## src/rtl/alu_slice_exec.sv

```systemverilog
`default_nettype none
// ============================================================================
// Module   : alu_slice_exec
// Brief    : Multi-cycle RV32I ALU; one SLICE_W-bit slice per cycle with a
//            registered carry chain behind valid/ready handshakes.
//            Optional macro ALU_LOGIC_FASTPATH_EN: AND/OR finish in one cycle.
// Revision : 1.0 - initial release
// ============================================================================
module alu_slice_exec #(
  parameter int SLICE_W = 8
) (
  input  logic        clk,
  input  logic        reset,
  input  logic        in_valid,
  output logic        in_ready,
  input  logic [2:0]  ALUControl,
  input  logic [31:0] SrcA,
  input  logic [31:0] SrcB,
  output logic        out_valid,
  input  logic        out_ready,
  output logic [31:0] ALUResult,
  output logic        Zero,
  output logic        illegal
);

  localparam int c_NSL  = 32 / SLICE_W;
  localparam int c_SL_W = (c_NSL > 1) ? $clog2(c_NSL) : 1;

  localparam logic [1:0] c_IDLE = 2'd0;
  localparam logic [1:0] c_BUSY = 2'd1;
  localparam logic [1:0] c_DONE = 2'd2;

  localparam logic [2:0] c_OP_ADD = 3'b000;
  localparam logic [2:0] c_OP_SUB = 3'b001;
  localparam logic [2:0] c_OP_AND = 3'b010;
  localparam logic [2:0] c_OP_OR  = 3'b011;
  localparam logic [2:0] c_OP_SLT = 3'b101;

  logic [1:0]        r_state;
  logic [31:0]       r_a;
  logic [31:0]       r_b;
  logic [2:0]        r_op;
  logic              r_carry;
  logic [c_SL_W-1:0] r_sl;
  logic [31:0]       r_result;
  logic              r_zero;
  logic              r_illegal;
  logic              r_out_valid;

  logic               w_in_legal;
  logic               w_in_sub;
  logic               w_invert;
  logic               w_is_logic;
  logic               w_last;
  logic [4:0]         w_base;
  logic [SLICE_W-1:0] w_a_sl;
  logic [SLICE_W-1:0] w_b_sl;
  logic [SLICE_W:0]   w_sum;
  logic [SLICE_W-1:0] w_slice_res;
  logic               w_slice_zero;
  logic               w_n;
  logic               w_v;
  logic               w_lt;

  assign w_in_legal = (ALUControl == c_OP_ADD) || (ALUControl == c_OP_SUB) ||
                      (ALUControl == c_OP_AND) || (ALUControl == c_OP_OR)  ||
                      (ALUControl == c_OP_SLT);
  assign w_in_sub   = (ALUControl == c_OP_SUB) || (ALUControl == c_OP_SLT);
  assign w_invert   = (r_op == c_OP_SUB) || (r_op == c_OP_SLT);
  assign w_is_logic = (r_op == c_OP_AND) || (r_op == c_OP_OR);
  assign w_last     = (r_sl == c_SL_W'(c_NSL - 1));

  // Slice base never exceeds 32-SLICE_W, so 5 bits always suffice.
  assign w_base = 5'(r_sl) * 5'(SLICE_W);
  assign w_a_sl = r_a[w_base +: SLICE_W];
  assign w_b_sl = w_invert ? ~r_b[w_base +: SLICE_W] : r_b[w_base +: SLICE_W];
  assign w_sum  = {1'b0, w_a_sl} + {1'b0, w_b_sl} + {{SLICE_W{1'b0}}, r_carry};

  always_comb begin
    w_slice_res = w_sum[SLICE_W-1:0];
    if (r_op == c_OP_AND) begin
      w_slice_res = w_a_sl & w_b_sl;
    end else if (r_op == c_OP_OR) begin
      w_slice_res = w_a_sl | w_b_sl;
    end
  end

  assign w_slice_zero = (w_slice_res == '0);

  // Signed compare from the top slice: N xor V of A - B.
  assign w_n  = w_sum[SLICE_W-1];
  assign w_v  = (w_a_sl[SLICE_W-1] == w_b_sl[SLICE_W-1]) && (w_n != w_a_sl[SLICE_W-1]);
  assign w_lt = w_n ^ w_v;

`ifdef ALU_LOGIC_FASTPATH_EN
  logic [31:0] w_full_logic;
  assign w_full_logic = (r_op == c_OP_AND) ? (r_a & r_b) : (r_a | r_b);
`endif

  always_ff @(posedge clk) begin
    if (reset) begin
      r_state     <= c_IDLE;
      r_a         <= '0;
      r_b         <= '0;
      r_op        <= '0;
      r_carry     <= 1'b0;
      r_sl        <= '0;
      r_result    <= '0;
      r_zero      <= 1'b0;
      r_illegal   <= 1'b0;
      r_out_valid <= 1'b0;
    end else begin
      case (r_state)
        c_IDLE: begin
          if (in_valid) begin
            r_a      <= SrcA;
            r_b      <= SrcB;
            r_op     <= ALUControl;
            r_sl     <= '0;
            r_result <= '0;
            r_zero   <= 1'b1;
            if (w_in_legal) begin
              r_carry   <= w_in_sub;
              r_illegal <= 1'b0;
              r_state   <= c_BUSY;
            end else begin
              r_carry   <= 1'b0;
              r_illegal <= 1'b1;
              r_state   <= c_DONE;
            end
          end
        end

        c_BUSY: begin
`ifdef ALU_LOGIC_FASTPATH_EN
          if (w_is_logic) begin
            r_result    <= w_full_logic;
            r_zero      <= (w_full_logic == '0);
            r_sl        <= '0;
            r_out_valid <= 1'b1;
            r_state     <= c_DONE;
          end else begin
`else
          begin
`endif
            r_result[w_base +: SLICE_W] <= w_slice_res;
            r_carry <= w_is_logic ? 1'b0 : w_sum[SLICE_W];
            r_zero  <= r_zero & w_slice_zero;
            if (w_last) begin
              r_sl        <= '0;
              r_out_valid <= 1'b1;
              r_state     <= c_DONE;
              if (r_op == c_OP_SLT) begin
                r_result <= {31'b0, w_lt};
                r_zero   <= ~w_lt;
              end
            end else begin
              r_sl <= r_sl + c_SL_W'(1);
            end
          end
        end

        c_DONE: begin
          // Illegal codes enter DONE straight from IDLE; valid follows one cycle later.
          if (!r_out_valid) begin
            r_out_valid <= 1'b1;
          end else if (out_ready) begin
            r_out_valid <= 1'b0;
            r_state     <= c_IDLE;
          end
        end

        default: begin
          r_state     <= c_IDLE;
          r_out_valid <= 1'b0;
        end
      endcase
    end
  end

  assign in_ready  = (r_state == c_IDLE);
  assign out_valid = r_out_valid;
  assign ALUResult = r_result;
  assign Zero      = r_zero;
  assign illegal   = r_illegal;

endmodule
`default_nettype wire

```

## config.mk

```make
export PLATFORM = asap7
export DESIGN_NAME = alu_slice_exec
export DESIGN_NICKNAME = d
export VERILOG_FILES = /design/src/rtl/alu_slice_exec.sv
export SDC_FILE = /design/constraint.sdc
export NUM_CORES = 1
export LEC_CHECK = 0
export ABC_AREA = 1
export BUFFER_PORTS_ARGS = -buffer_cell BUFx2_ASAP7_75t_R
export CORE_MARGIN = 3
export CORE_UTILIZATION = 40
export CORNER = BC
export DETAILED_ROUTE_END_ITERATION = 8
export GPL_ROUTABILITY_DRIVEN = 0
export GPL_TIMING_DRIVEN = 0
export PLACE_DENSITY_LB_ADDON = 0.12
export SLEW_MARGIN = 20
export SYNTH_ARGS = -nofsm -noshare
export SYNTH_HDL_FRONTEND = slang
export SYNTH_SLANG_ARGS = --single-unit
```

## constraint.sdc

```tcl
# times in ps, capacitances in fF
create_clock -name clk -period 380 [get_ports clk]
set_input_delay 57 -clock clk [delete_from_list [all_inputs] [get_ports clk]]
set_output_delay 57 -clock clk [all_outputs]
set_load 10 [all_outputs]
```

Yosys cells after proc, flatten, opt, wreduce, memory -nomap -nowiden
Cells that the tools add are included.
Storage, ports and cells
  register bits: 107
  bits in latches: 0
  bits in writable memories: 0
  ROM bits: 0
  bits of input ports: 71
  output and inout port bits: 36
  word-level logic and storage cells: 88
  memories: 0
Cells by class
  add/sub/neg operators: 4
  $mul: 0
  divide/modulo/power cells: 0
  order comparisons: 0
  equal/unequal tests: 17
  shift-type cells: 4
  multiplexer cells: 30
  bitwise gates (word level): 7
  reduce and logical (&&, ||, !) cells: 16
Operators with widths (count)
  $mux W32: 3
  $pmux W32 S2: 1
  $shiftx A32 B6 Y8: 2
  $bwmux W32: 1
  $shift A8 B7 Y32 const A: 1
  $shiftx A8 B7 Y32: 1
  $mux W8: 3
  $mux W2: 7
  $eq A3 B2 Y1 const B: 4
  $mux W1: 10
  $add A8 B8 Y9: 1
  $add A9 B1 Y9: 1
  $and A8 B8 Y8: 1
  $logic_not A8 Y1: 1
  $ne A2 B2 Y1 const B: 4
  $not A8 Y8: 1
  $or A8 B8 Y8: 1
  $logic_or A1 B1 Y1: 7
  $neg A5 Y7: 1
  $eq A3 B1 Y1 const B: 2
  $eq A3 B3 Y1 const B: 2
  $pmux W2 S3: 1
  $reduce_and A2 Y1: 3
  $eq A2 B2 Y1 const B: 2
  other kinds (15): 17

Longest topological paths before layout
Gate-level depths: netlist (run 1).
  word-level depth: 12
  mapped depth: 20
  gate-level depth less buffers: 18

Least setup slack after synthesis (run 1)
OpenSTA, ideal clock, no wires.
  path type: register to register
  from: register r_sl[0]
  to: register r_zero, in the netlist Zero
  library setup time: 9.9 ps
  data arrival time: 362.9 ps
  data required time: 370.1 ps
  slack: 7.2 ps
  cell stages (with the launch flop): 19
  buffers on the path: 2
  period minus slack after synthesis: 372.8 ps
  cells stage by stage: DFFHQNx1 BUFx12f INVx8 NOR2x2 BUFx2 AO22x1 AO21x1 FAx1 INVx1 FAx1 INVx1 NAND3x1 AOI21x1 NAND3x1 NAND2x1 AOI21x1 NOR2x1 NAND2x1 AOI21x1
Between the ends
  longest elaborated chain between the ends: 12
  elaborated cells between the ends (all ways): 21
  those cells by class: add/sub: 2; eq/ne: 3; shift: 2; mux: 6; bitwise: 6; reduce/logical: 2
Ends and longest elaborated chain
  from (decl): line 44  | logic [c_SL_W-1:0] r_sl;
  from (signal assigned): line 158  | r_sl <= r_sl + c_SL_W'(1);
  $shiftx A32 B6 Y8: line 76  | assign w_b_sl = w_invert ? ~r_b[w_base +: SLICE_W] : r_b[w_base +: SLICE_W];
  $not A8 Y8: line 76
  $mux W8: line 76
  $add A8 B8 Y9: line 77  | assign w_sum = {1'b0, w_a_sl} + {1'b0, w_b_sl} + {{SLICE_W{1'b0}}, r_carry};
  $add A9 B1 Y9: line 77
  $mux W8 / $ne A1 B1 Y1 (equally long branches): line 83, 92
  $mux W8 / $logic_and A1 B1 Y1 (equally long branches): line 81, 92
  $logic_not A8 Y1 / $xor A1 B1 Y1 (equally long branches): line 88, 93
  $and A1 B1 Y1 / $not A1 Y1 (equally long branches): line 148, 155
  $mux W1: line 153  | if (r_op == c_OP_SLT) begin
  $mux W1 (*): line 149  | if (w_last) begin
  $pmux W1 S2 (*): line 113  | case (r_state)
  to (signal assigned): line 148  | r_zero <= r_zero & w_slice_zero;
  to (signal assigned): line 155  | r_zero <= ~w_lt;
  to (decl): line 46  | logic r_zero;
Every way passes the cells marked *; elsewhere a longest branch is shown, timed or not.
A chain may end at the register's enable or synchronous reset.

Worst setup path in the final report (run 1)
  from: register r_sl[0]
  to: register r_result[20], in the netlist ALUResult[20]
Between the ends
  longest elaborated chain between the ends: 12
  elaborated cells between the ends (all ways): 18
  those cells by class: add/sub: 3; eq/ne: 1; shift: 4; mux: 7; bitwise: 3
Ends and longest elaborated chain
  $shiftx A32 B6 Y8: line 76
  $not A8 Y8: line 76
  $mux W8: line 76
  $add A8 B8 Y9: line 77
  $add A9 B1 Y9: line 77
  $mux W8: line 83  | end else if (r_op == c_OP_OR) begin
  $mux W8: line 81  | if (r_op == c_OP_AND) begin
  $shiftx A8 B7 Y32: line 146  | r_result[w_base +: SLICE_W] <= w_slice_res;
  $bwmux W32: line 146
  $mux W32: line 153
  $mux W32 (*): line 149
  $pmux W32 S2 (*): line 113
  to (signal, indexed assignment): line 146
  to (signal assigned): line 154  | r_result <= {31'b0, w_lt};
  to (decl): line 45  | logic [31:0] r_result;
Marks and branches as above.

==> impl_results.md, run 1 <==
- Synth area leader: DFFHQNx1
- Routed WL per cell: 2.52 um
- Area grow syn2layout: 15.1%
- Final WL: 2870 um
- N_diodes: 0
- Worst Clk Skew: 6.82 ps
- Vias in the first global route: 7,240
- Antenna viol nets, final: 0
- Starting density of the core: 41.3%
- First-pass GRT wire length: 4190 um
- Via count: 8,064
- Endpoints failing setup: 0
- PwrDens: 11,400 nW/um^2
- Primary FF master, synth: DFFHQNx1
- Synth Net Count: 956
- Die ar.: 489 um^2
- DR vias/cell: 7.09
- Critical Path RT: 424 ps
- CP Capture Type: flop
- Cell with the most instances after synthesis: INVx1
- Clock Tree Root: BUFx4
- FP Rows: 58
- H-tree lvl count: 3
- Remaining Overflow, GRT: 0
- CTS tree: done
- Hold path cells: 3
- Final Hold Fails: 0
- RR Endpoint: ALUResult[20]
- Sequential-to-total area share from yosys stat: 30.1%
- Die H: ~22 um
- Worst-Margin Slew: 73.8 ps
- R2r setup slk: 13 ps
- Area occupied by multi-input gates: between 60 and 70 um^2
- Num ports: 107
- Clock Path Buffers: 2
- RR Startpoint: r_sl[0]
- Cells after Synth: 883
- Fin nets: 1,091
- Largest net degree at the start of global routing: 20
- Die Width: between 20 and 25 um
- Total GRT Usage: 6.91%
- Outcome: finished clean
- IO buf count: 106
- CP Class: reg2reg
- Dpl cell area: roughly 110 um^2
- Largest fanout on the critical path: 10
- Worst reg2reg path depth: 19
- Worst-Skew Late Latency: 55 ps
- TritonCTS Buffers: 9
- Core Area: ~250 um^2
- Max cap viols: 0
- Kind of path behind the tightest hold check: in2reg
- Post-synthesis cell type count: 34
- M4 routed WL: 261 um
- F_max: 2.73 GHz
- Initial DRT Pass Iterations: 4
- Ys async rst share: 0%
- M2 Wirelength: about 1200 um
- Hold Path End: r_a[11]
- Iter 0 DRT Violations: ~130
- Synth cell count leaders: INVx1, DFFHQNx1, NOR2x1, NAND2x1, AO21x1
- Finished layout cell area: 119 um^2
- Largest cells by area after synthesis: DFFHQNx1, AOI21x1, NOR2x1
- Final max-slew violation count: 0
- Syn. warnings: 1
- Clk sinks: about 110
- M3 WL post-DR: 1320 um
- Area share of the largest cell type after synthesis: a little under a third
- Final Core Density: 47.6%
- P_leak: 78.1 nW
- HPWL after DPL: 2270 um
- Yosys reg bits: 107
- Worst setup SP type: flop
- Tmin final: 367 ps
- Post-Syn Area: 104 um^2
- Final period utilization: ~97%
- CTS clock-pin slew for the worst setup and hold paths: 29 ps
- Slew headroom: 76.9%
- Share of layout cells above drive strength 1: 32.2%
- # DRC: 0
- Peak supply drop: roughly 0.0033 V
- Mean Syn Cell Area: between 0.1 and 0.15 um^2
- Hold path start: SrcA[11]
- Reg area: 31.2 um^2
- Worst EP arrival: 410 ps
- Filler cells: 1,434
[through the flow]
stage	hold WS (ps)	setup slack (ps)	TNS (ps)	total power, mW	cells
2_1_floorplan	40.7	7.23	0	0.970	883
3_3_place_gp	42.3	-38.7	-343	1.05	1105
3_5_place_dp	42.8	-36.9	-321	1.05	1105
4_1_cts	25.4	2.59	0	1.36	1127
5_1_grt	23.5	-0.775	-0.775	1.40	1138
6_report	25.5	13.2	0	1.36	1138
[worst max path at each step]
stage	start	end	slack, ps	cells past startpoint
final	r_sl[0]	ALUResult[20]	13	19
after global routing	r_sl[0]	ALUResult[12]	-0.8	19
after CTS	r_sl[0]	Zero	3	19
after floorplan	r_sl[0]	Zero	7	18
after detailed placement	r_sl[0]	Zero	-37	18
after global placement	r_sl[0]	Zero	-39	18
[final cells by class]
class                      count  share of cell area, %
multi-input combinational    581                   51.0
sequential                   107                   26.1
timing repair buffer         124                   7.89
inverter                     134                   5.13
buffer                        61                   4.91
tap                          116                   2.83
clock buffer                  11                   1.50
clock inverter                 4                  0.610
[where the power goes]
group          switching [mW]  internal, mW  leakage (nW)
logic                   0.340         0.216          58.7
clock network           0.168         0.139          2.05
registers              0.0226         0.476          17.4
total                   0.531         0.832          78.1
[layout by cell type, fill, tap and decap left out, types with 22 or more instances in the layout]
cell type	synthesis	routed
AND2x2	30	30
DFFHQNx1	107	106
NAND2x1	80	80
OA211x2	53	53
NOR2x1	86	86
OR4x1	46	46
OA21x2	22	22
INVx1	127	127
BUFx2	45	150
OAI21x1	58	58
AO21x1	73	73
AOI21x1	66	66
[critical path, stage by stage, from the launching register on]
cell and delay (ps):
DFFHQNx2 50, BUFx12f 18, BUFx12f 14, BUFx6f 16, NAND2x1 12, AO21x1 16
NAND2x1 8, XOR2x2 23, FAx1 20, INVx1 16, FAx1 24, INVx1 16
NAND3x1 22, BUFx6f 17, NAND3x1 7, AOI21x1 11, OAI21x1 14, BUFx6f 17
AO21x1 18, AOI21x1 9
[sequential cells by signal (all words and copies together) (netlist names)]
register and flops:
r_state 2, illegal 1, Zero 1, r_b 32, r_a 32, ALUResult 32, r_carry 1, r_op 3
out_valid 1, r_sl 2
[per-layer routing]
metal / track usage (%) / up-vias / share of wire [%]
M3: 13.1 / 351 / 46
M4: 2.77 / 82 / 9.1
M6: 0 / 2 / 0
M5: 2.08 / 2 / 4.5
M7: 0 / - / 0.070
M2: 15.7 / 4415 / 40
M1: - / 3212 / -
[cells by family after synthesis]
kind of cell             count (synthesis)  synth area share (%)
buffers and inverters                  195                  11.3
adder cells (fa/ha/maj)                  2                 0.393
AND/OR/NAND/NOR                        285                  26.9
XOR/XNOR                                 3                 0.464
flip-flops                             107                  30.1
AO/OA/AOI/OAI                          291                  30.9
[timing repair]
| action | CTS | global route |
|---|---|---|
| gates cloned | 0 | 0 |
| hold buffers | 0 | 0 |
| resized for setup | 4 | 2 |
| setup buffers | 7 | 11 |
| setup endpoints to repair | 23 | 18 |
| pin swaps | 4 | 7 |
Power figures use the tool's default switching activity.
==> run 2: changes to the inputs <==
--- a/config.mk
+++ b/config.mk
@@ -6,7 +6,7 @@
 export NUM_CORES = 1
 export LEC_CHECK = 0
 export ABC_AREA = 1
-export BUFFER_PORTS_ARGS = -buffer_cell BUFx2_ASAP7_75t_R
+export BUFFER_PORTS_ARGS = -buffer_cell BUFx4_ASAP7_75t_R
 export CORE_MARGIN = 3
 export CORE_UTILIZATION = 40
 export CORNER = BC
==> run 2 against run 1 <==
Against the previous run: clock skew fell by 1.5 ps; sequential power barely moved; setup slack improved by 1.5 ps; register-to-register slack improved by 2 ps; sequential cell count did not move; combinational power rose by 4.1%; maximum frequency rose by 0.42%; cell area rose by 3.1%; die area did not move; power fell by 0.89%; largest cell class unchanged.
==> impl_results.md, run 2 (synthesis results as in run 1) <==
- DR vias/cell: 6.99 (was 7.09)
- Routing usage on M3: 13.3% (was 13.1%)
- Finished layout cell area: 123 um^2 (was 119 um^2)
- Total GRT Usage: 6.96% (was 6.91%)
- Die ar.: 489 um^2 (unchanged)
- Worst Clk Skew: 5.32 ps (was 6.82 ps)
- Area grow syn2layout: 18.7% (was 15.1%)
- Iter 0 DRT Violations: 156 (was 133)
- Fin nets: 1,103 (was 1,091)
- Endpoints failing setup: 0 (unchanged)
- CP top delay family: buffers and inverters (unchanged)
- Core Area: 251 um^2 (unchanged)
- CTS tree: done (unchanged)
- Tmin final: 365 ps (was 367 ps)
- Hold-fix buffers at CTS: 0 (unchanged)
- Most used cell along the critical path: NAND2x1 (was BUFx6f)
- Share of layout cells above drive strength 1: 33.1% (was 32.2%)
- CP max stage cell: DFFHQNx1 (was DFFHQNx2)
- IO buf count: 106 (unchanged)
- FP Rows: 58 (unchanged)
- Filler cells: 1,446 (was 1,434)
- M2 Track Usage GR: 15.8% (was 15.7%)
- Dpl cell area: 118 um^2 (was 115 um^2)
- Clock Path Buffers: 2 (unchanged)
- Routed WL per cell: 2.48 um (was 2.52 um)
- Outcome: finished clean (unchanged)
- Initial DRT Pass Iterations: 3 (was 4)
- TritonCTS Buffers: 9 (unchanged)
- WP buf/inv: 6 (was 7)
- PwrDens: 11,000 nW/um^2 (was 11,400 nW/um^2)
- Final WL: 2860 um (was 2870 um)
- Final Core Density: 49.1% (was 47.6%)
- Peak supply drop: 0.00421 V (was 0.00327 V)
- Slew headroom: 78.2% (was 76.9%)
- Worst setup SP type: flop (unchanged)
- Largest fanout on the critical path: 10 (unchanged)
- Critical Path RT: 423 ps (was 424 ps)
- CTS clock-pin slew for the worst setup and hold paths: 26 ps (was 29 ps)
- First-pass GRT wire length: 4210 um (was 4190 um)
- Remaining Overflow, GRT: 0 (unchanged)
- Antenna viol nets, final: 0 (unchanged)
- CP Class: reg2reg (unchanged)
- Final Hold Fails: 0 (unchanged)
- Max cap viols: 0 (unchanged)
- H-tree lvl count: 3 (unchanged)
- GR peak layer: M2 (unchanged)
- Num ports: 107 (unchanged)
- Vias in the first global route: 7,227 (was 7,240)
- N_diodes: 0 (unchanged)
- M4 Track Usage GR: 2.81% (was 2.77%)
- Via count: 8,042 (was 8,064)
- Worst EP arrival: 409 ps (was 410 ps)
- Final period utilization: 96.1% (was 96.5%)
- Critical Path, Cell by Cell: BUFx6f > INVx5 > BUFx3 > AO21x1 > NAND2x1 > XOR2x2 > FAx1 > INVx1 > FAx1 > INVx1 > NAND3x1 > BUFx3 > NAND2x1 > AO21x1 > OAI21x1 > NAND2x1 > NOR2x2 > NAND2x1 > AOI21x1 (was BUFx12f > BUFx12f > BUFx6f > NAND2x1 > AO21x1 > NAND2x1 > XOR2x2 > FAx1 > INVx1 > FAx1 > INVx1 > NAND3x1 > BUFx6f > NAND3x1 > AOI21x1 > OAI21x1 > BUFx6f > AO21x1 > AOI21x1)
- F_max: 2.74 GHz (was 2.73 GHz)
- Final max-slew violation count: 0 (unchanged)
- Worst-Skew Late Latency: 53 ps (was 55 ps)
- P_leak: 82.7 nW (was 78.1 nW)
- CP Capture Type: flop (unchanged)
- HPWL after DPL: 2270 um (about the same)
- CP peak stage delay: 43 ps (was 50 ps)
- Die Width: 22.1 um (unchanged)
- Commonest non-fill, non-tap cell in the layout: INVx1 (was BUFx2)
- # DRC: 0 (unchanged)
- Largest net degree at the start of global routing: 19 (was 20)
- Starting density of the core: 41.3% (unchanged)
- Die H: 22.1 um (unchanged)
- Kind of path behind the tightest hold check: in2reg (unchanged)
- Clock Tree Root: BUFx4 (unchanged)
- Commonest cells after routing, fill and taps aside: INVx1, BUFx4, DFFHQNx1 (was BUFx2, INVx1, DFFHQNx1)
- Clk sinks: 107 (unchanged)
- Worst-Margin Slew: 69.7 ps (was 73.8 ps)
run 2: changes by cell type in the layout (fill, tap and decap cells not counted), moves of 2 or more:
| cell | before | now |
|---|---|---|
| BUFx2 | 150 | 44 |
| BUFx4 | 9 | 115 |
| BUFx3 | 21 | 34 |
| BUFx12 | 0 | 2 |
| BUFx24 | 2 | 0 |
| INVx8 | 3 | 1 |
run 2: cell type report:
class	instances	area (um^2)	area share (%)
Timing Repair Buffer	137	13.6	11.1
Inverter	134	6.12	4.97
Clock inverter	4	0.642	0.521
Buffer	60	5.72	4.64
Multi-Input combinational cell	581	61.0	49.5
Sequential cell	107	31.2	25.3
Clock buffer	12	1.50	1.22
Tap cell	116	3.38	2.75
run 2: final timing paths:
| path | start | endpoint | slack, ps | cells past startpoint |
|---|---|---|---|---|
| worst max-delay path | r_sl[1] | Zero | 15 | 19 |
| worst min-delay path | SrcA[5] | r_a[5] | 33 | 3 |
| worst max register to register | r_sl[1] | Zero | 15 | 19 |
| worst min register to register | ALUResult[26] | ALUResult[26] | 44 | 1 |
run 2: metrics by stage:
stage               hold WS (ps)  std cells  setup TNS, ps  setup slack [ps]  total power [mW]
floorplan                   40.7        883              0              7.23             0.970
global placement            42.2       1105           -340             -38.6              1.06
detailed placement          42.3       1105           -369             -39.8              1.07
CTS                         31.0       1129              0              1.73              1.33
global route                29.7       1151          -1.59            -0.600              1.39
finish                      33.0       1151              0              14.7              1.35
run 2: where the power goes:
part / total (mW) / leakage [nW] / switching, mW / internal [mW]
logic: 0.579 / 63.6 / 0.342 / 0.237
clock network: 0.272 / 1.63 / 0.162 / 0.110
registers: 0.499 / 17.4 / 0.0228 / 0.476
run 2: what timing repair did:
action	CTS	global route
setup buffers	8	23
pin swaps	4	8
hold endpoints to repair	0	0
resized for setup	4	3
setup endpoints to repair	22	25
run 2: worst register-to-register path, stage delays in order, from the launching register on:
cell and delay, ps:
DFFHQNx1 43, BUFx6f 19, INVx5 14, BUFx3 26, AO21x1 26, NAND2x1 12, XOR2x2 25, FAx1 21
INVx1 16, FAx1 23, INVx1 15, NAND3x1 24, BUFx3 18, NAND2x1 6, AO21x1 17, OAI21x1 16
NAND2x1 13, NOR2x2 8, NAND2x1 8, AOI21x1 9
run 2: metal layers:
layer / routed length, um / up-vias
M2: 1130 / 4358
M1: - / 3237
M7: 0 / -
M3: 1310 / 370
M5: 120 / 0
M4: 295 / 77
M6: 0 / 0
==> run 3: changes to the inputs <==
--- a/config.mk
+++ b/config.mk
@@ -12,7 +12,6 @@
 export CORNER = BC
 export DETAILED_ROUTE_END_ITERATION = 8
 export GPL_ROUTABILITY_DRIVEN = 0
-export GPL_TIMING_DRIVEN = 0
 export PLACE_DENSITY_LB_ADDON = 0.12
 export SLEW_MARGIN = 20
 export SYNTH_ARGS = -nofsm -noshare
==> run 3 against run 2 <==
Against the previous run: clock power is essentially flat; setup slack gained 11 ps; via count shrank 6.6%; sequential share of layout area grew 1.4 points; non-clock buffer count shrank 70; critical endpoint unchanged; largest cell class unchanged.
==> impl_results.md, run 3 (synthesis results as in run 1) <==
- Outcome: finished clean (unchanged)
- FP Rows: 58 (unchanged)
- Final Core Density: 46.5% (was 49.1%)
- Routed WL per cell: 2.41 um (was 2.48 um)
- Reg area: 31.2 um^2 (about the same)
- Die Width: 22.1 um (unchanged)
- # DRC: 0 (unchanged)
- Total Power Consumption: 1.30 mW (was 1.35 mW)
- H-tree lvl count: 3 (unchanged)
- RR Startpoint: r_sl[0] (was r_sl[1])
- Largest net degree at the start of global routing: 80 (was 19)
- DR vias/cell: 6.95 (was 6.99)
- Die H: 22.1 um (unchanged)
- CP peak stage delay: 40 ps (was 43 ps)
- First-pass GRT wire length: 3910 um (was 4210 um)
- Commonest non-fill, non-tap cell in the layout: INVx1 (unchanged)
- Final max-slew violation count: 0 (unchanged)
- Setup tns final: 0 ps (unchanged)
- RSZ-0062 raised after global routing: false
- CP top delay family: simple AND/OR/NAND/NOR gates (was buffers and inverters)
- IO buf count: 106 (unchanged)
- Remaining Overflow, GRT: 0 (unchanged)
- CTS tree: done (unchanged)
- Total GRT Usage: 6.33% (was 6.96%)
- Hold-fix buffers at CTS: 0 (unchanged)
- Cts repair resizes: 0 (was 4)
- Worst setup SP type: flop (unchanged)
- Tmin final: 354 ps (was 365 ps)
- Most used cell along the critical path: NAND2x1 (unchanged)
- Area occupied by multi-input gates: 60.9 um^2 (was 61.0 um^2)
- Area grow syn2layout: 12.6% (was 18.7%)
- Finished Layout Cells: 1,081 (was 1,151)
- Die ar.: 489 um^2 (unchanged)
- Clock Path Buffers: 2 (unchanged)
- Final Hold Fails: 0 (unchanged)
- Via count: 7,510 (was 8,042)
- Worst reg2reg path depth: 18 (was 19)
- Endpoints failing setup: 0 (unchanged)
- R2r setup slk: 26 ps (was 15 ps)
- Share of layout cells above drive strength 1: 28.2% (was 33.1%)
- Hold path cells: 2 (was 3)
- Final period utilization: 93.2% (was 96.1%)
- Final WL: 2600 um (was 2860 um)
- Initial DRT Pass Iterations: 6 (was 3)
- WP buf/inv: 5 (was 6)
- Hold path start: reset (was SrcA[5])
- CP Capture Type: flop (unchanged)
- Num ports: 107 (unchanged)
- RR Endpoint: Zero (unchanged)
- PwrDens: 11,100 nW/um^2 (was 11,000 nW/um^2)
- Dpl cell area: 114 um^2 (was 118 um^2)
- Hold Path End: ALUResult[5] (was r_a[5])
- Max cap viols: 0 (unchanged)
- HPWL after DPL: 2040 um (was 2270 um)
- Clock Tree Root: BUFx4 (unchanged)
- TritonCTS Buffers: 9 (unchanged)
- Dpl cells: 1,065 (was 1,105)
- Worst-Skew Late Latency: 53 ps (about the same)
- Critical Path, Cell by Cell: BUFx6f > INVx8 > BUFx3 > NOR2x1 > OAI21x1 > AOI21x1 > INVx2 > NAND2x2 > FAx1 > INVx1 > NAND3x1 > NAND2x1 > AO21x1 > OAI21x1 > NAND2x1 > NOR2x2 > NAND2x1 > AOI21x1 (was BUFx6f > INVx5 > BUFx3 > AO21x1 > NAND2x1 > XOR2x2 > FAx1 > INVx1 > FAx1 > INVx1 > NAND3x1 > BUFx3 > NAND2x1 > AO21x1 > OAI21x1 > NAND2x1 > NOR2x2 > NAND2x1 > AOI21x1)
- Worst-Margin Slew: 158 ps (was 69.7 ps)
- Iter 0 DRT Violations: 151 (was 156)
- Starting density of the core: 41.3% (unchanged)
- Core Area: 251 um^2 (unchanged)
- Worst EP arrival: 397 ps (was 409 ps)
- Antenna viol nets, final: 0 (unchanged)
- CP max stage cell: DFFHQNx1 (unchanged)
- CTS clock-pin slew for the worst setup and hold paths: 27 ps (was 26 ps)
- N_diodes: 0 (unchanged)
- F_max: 2.82 GHz (was 2.74 GHz)
- Largest fanout on the critical path: 23 (was 10)
- Kind of path behind the tightest hold check: in2reg (unchanged)
- Slew headroom: 50.7% (was 78.2%)
- Peak supply drop: 0.00285 V (was 0.00421 V)
- Finished layout cell area: 117 um^2 (was 123 um^2)
- CP Class: reg2reg (unchanged)
- Worst Clk Skew: 4.84 ps (was 5.32 ps)
- Vias in the first global route: 6,868 (was 7,227)
- Clk sinks: 107 (unchanged)
- Fin nets: 1,033 (was 1,103)
- Critical Path RT: 423 ps (about the same)
- P_leak: 75.0 nW (was 82.7 nW)
- Filler cells: 1,364 (was 1,446)
- Commonest cells after routing, fill and taps aside: INVx1, BUFx4, DFFHQNx1 (unchanged)
- Post-CTS Setup Bufs: 0 (was 8)
run 3: cell types whose count changed in the layout (fill, tap and decap cells not counted), sizes merged:
cell / delta
CKINVDC: +1
INV: -1
BUF: -70
run 3: area by class of cell:
class,count,area share [%]
timing repair buffer,127,11.0
inverter,134,5.24
multi-input combinational,581,52.1
clock buffer,12,1.36
sequential,107,26.7
tap,116,2.89
clock inverter,4,0.723
run 3: worst max-delay path by stage:
stage	from	cells past startpoint	endpoint	slack (ps)
after floorplan	r_sl[0]	18	Zero	7
after global placement	r_sl[0]	17	Zero	25
after detailed placement	r_sl[0]	18	Zero	21
after CTS	r_sl[0]	17	Zero	23
after global routing	r_sl[0]	17	Zero	11
final	r_sl[0]	18	Zero	26
run 3: routing by layer:
| metal | GRT usage (%) | wire, um |
|---|---|---|
| M7 | 0 | 0 |
| M6 | 0 | 0 |
| M5 | 2.36 | 146 |
| M4 | 2.59 | 234 |
| M3 | 11.4 | 1150 |
| M2 | 14.6 | 1080 |
run 3: power breakdown:
group / leakage (nW) / internal (mW) / switching (mW)
logic: 56.0 / 0.202 / 0.324
clock network: 1.67 / 0.114 / 0.161
registers: 17.4 / 0.476 / 0.0243
run 3: through the flow:
stage | hold slack [ps] | setup WS (ps)
2_1_floorplan | 40.7 | 7.23
3_3_place_gp | 42.8 | 25.2
3_5_place_dp | 42.8 | 20.6
4_1_cts | 31.6 | 22.8
5_1_grt | 29.2 | 11.2
6_report | 32.7 | 26.0
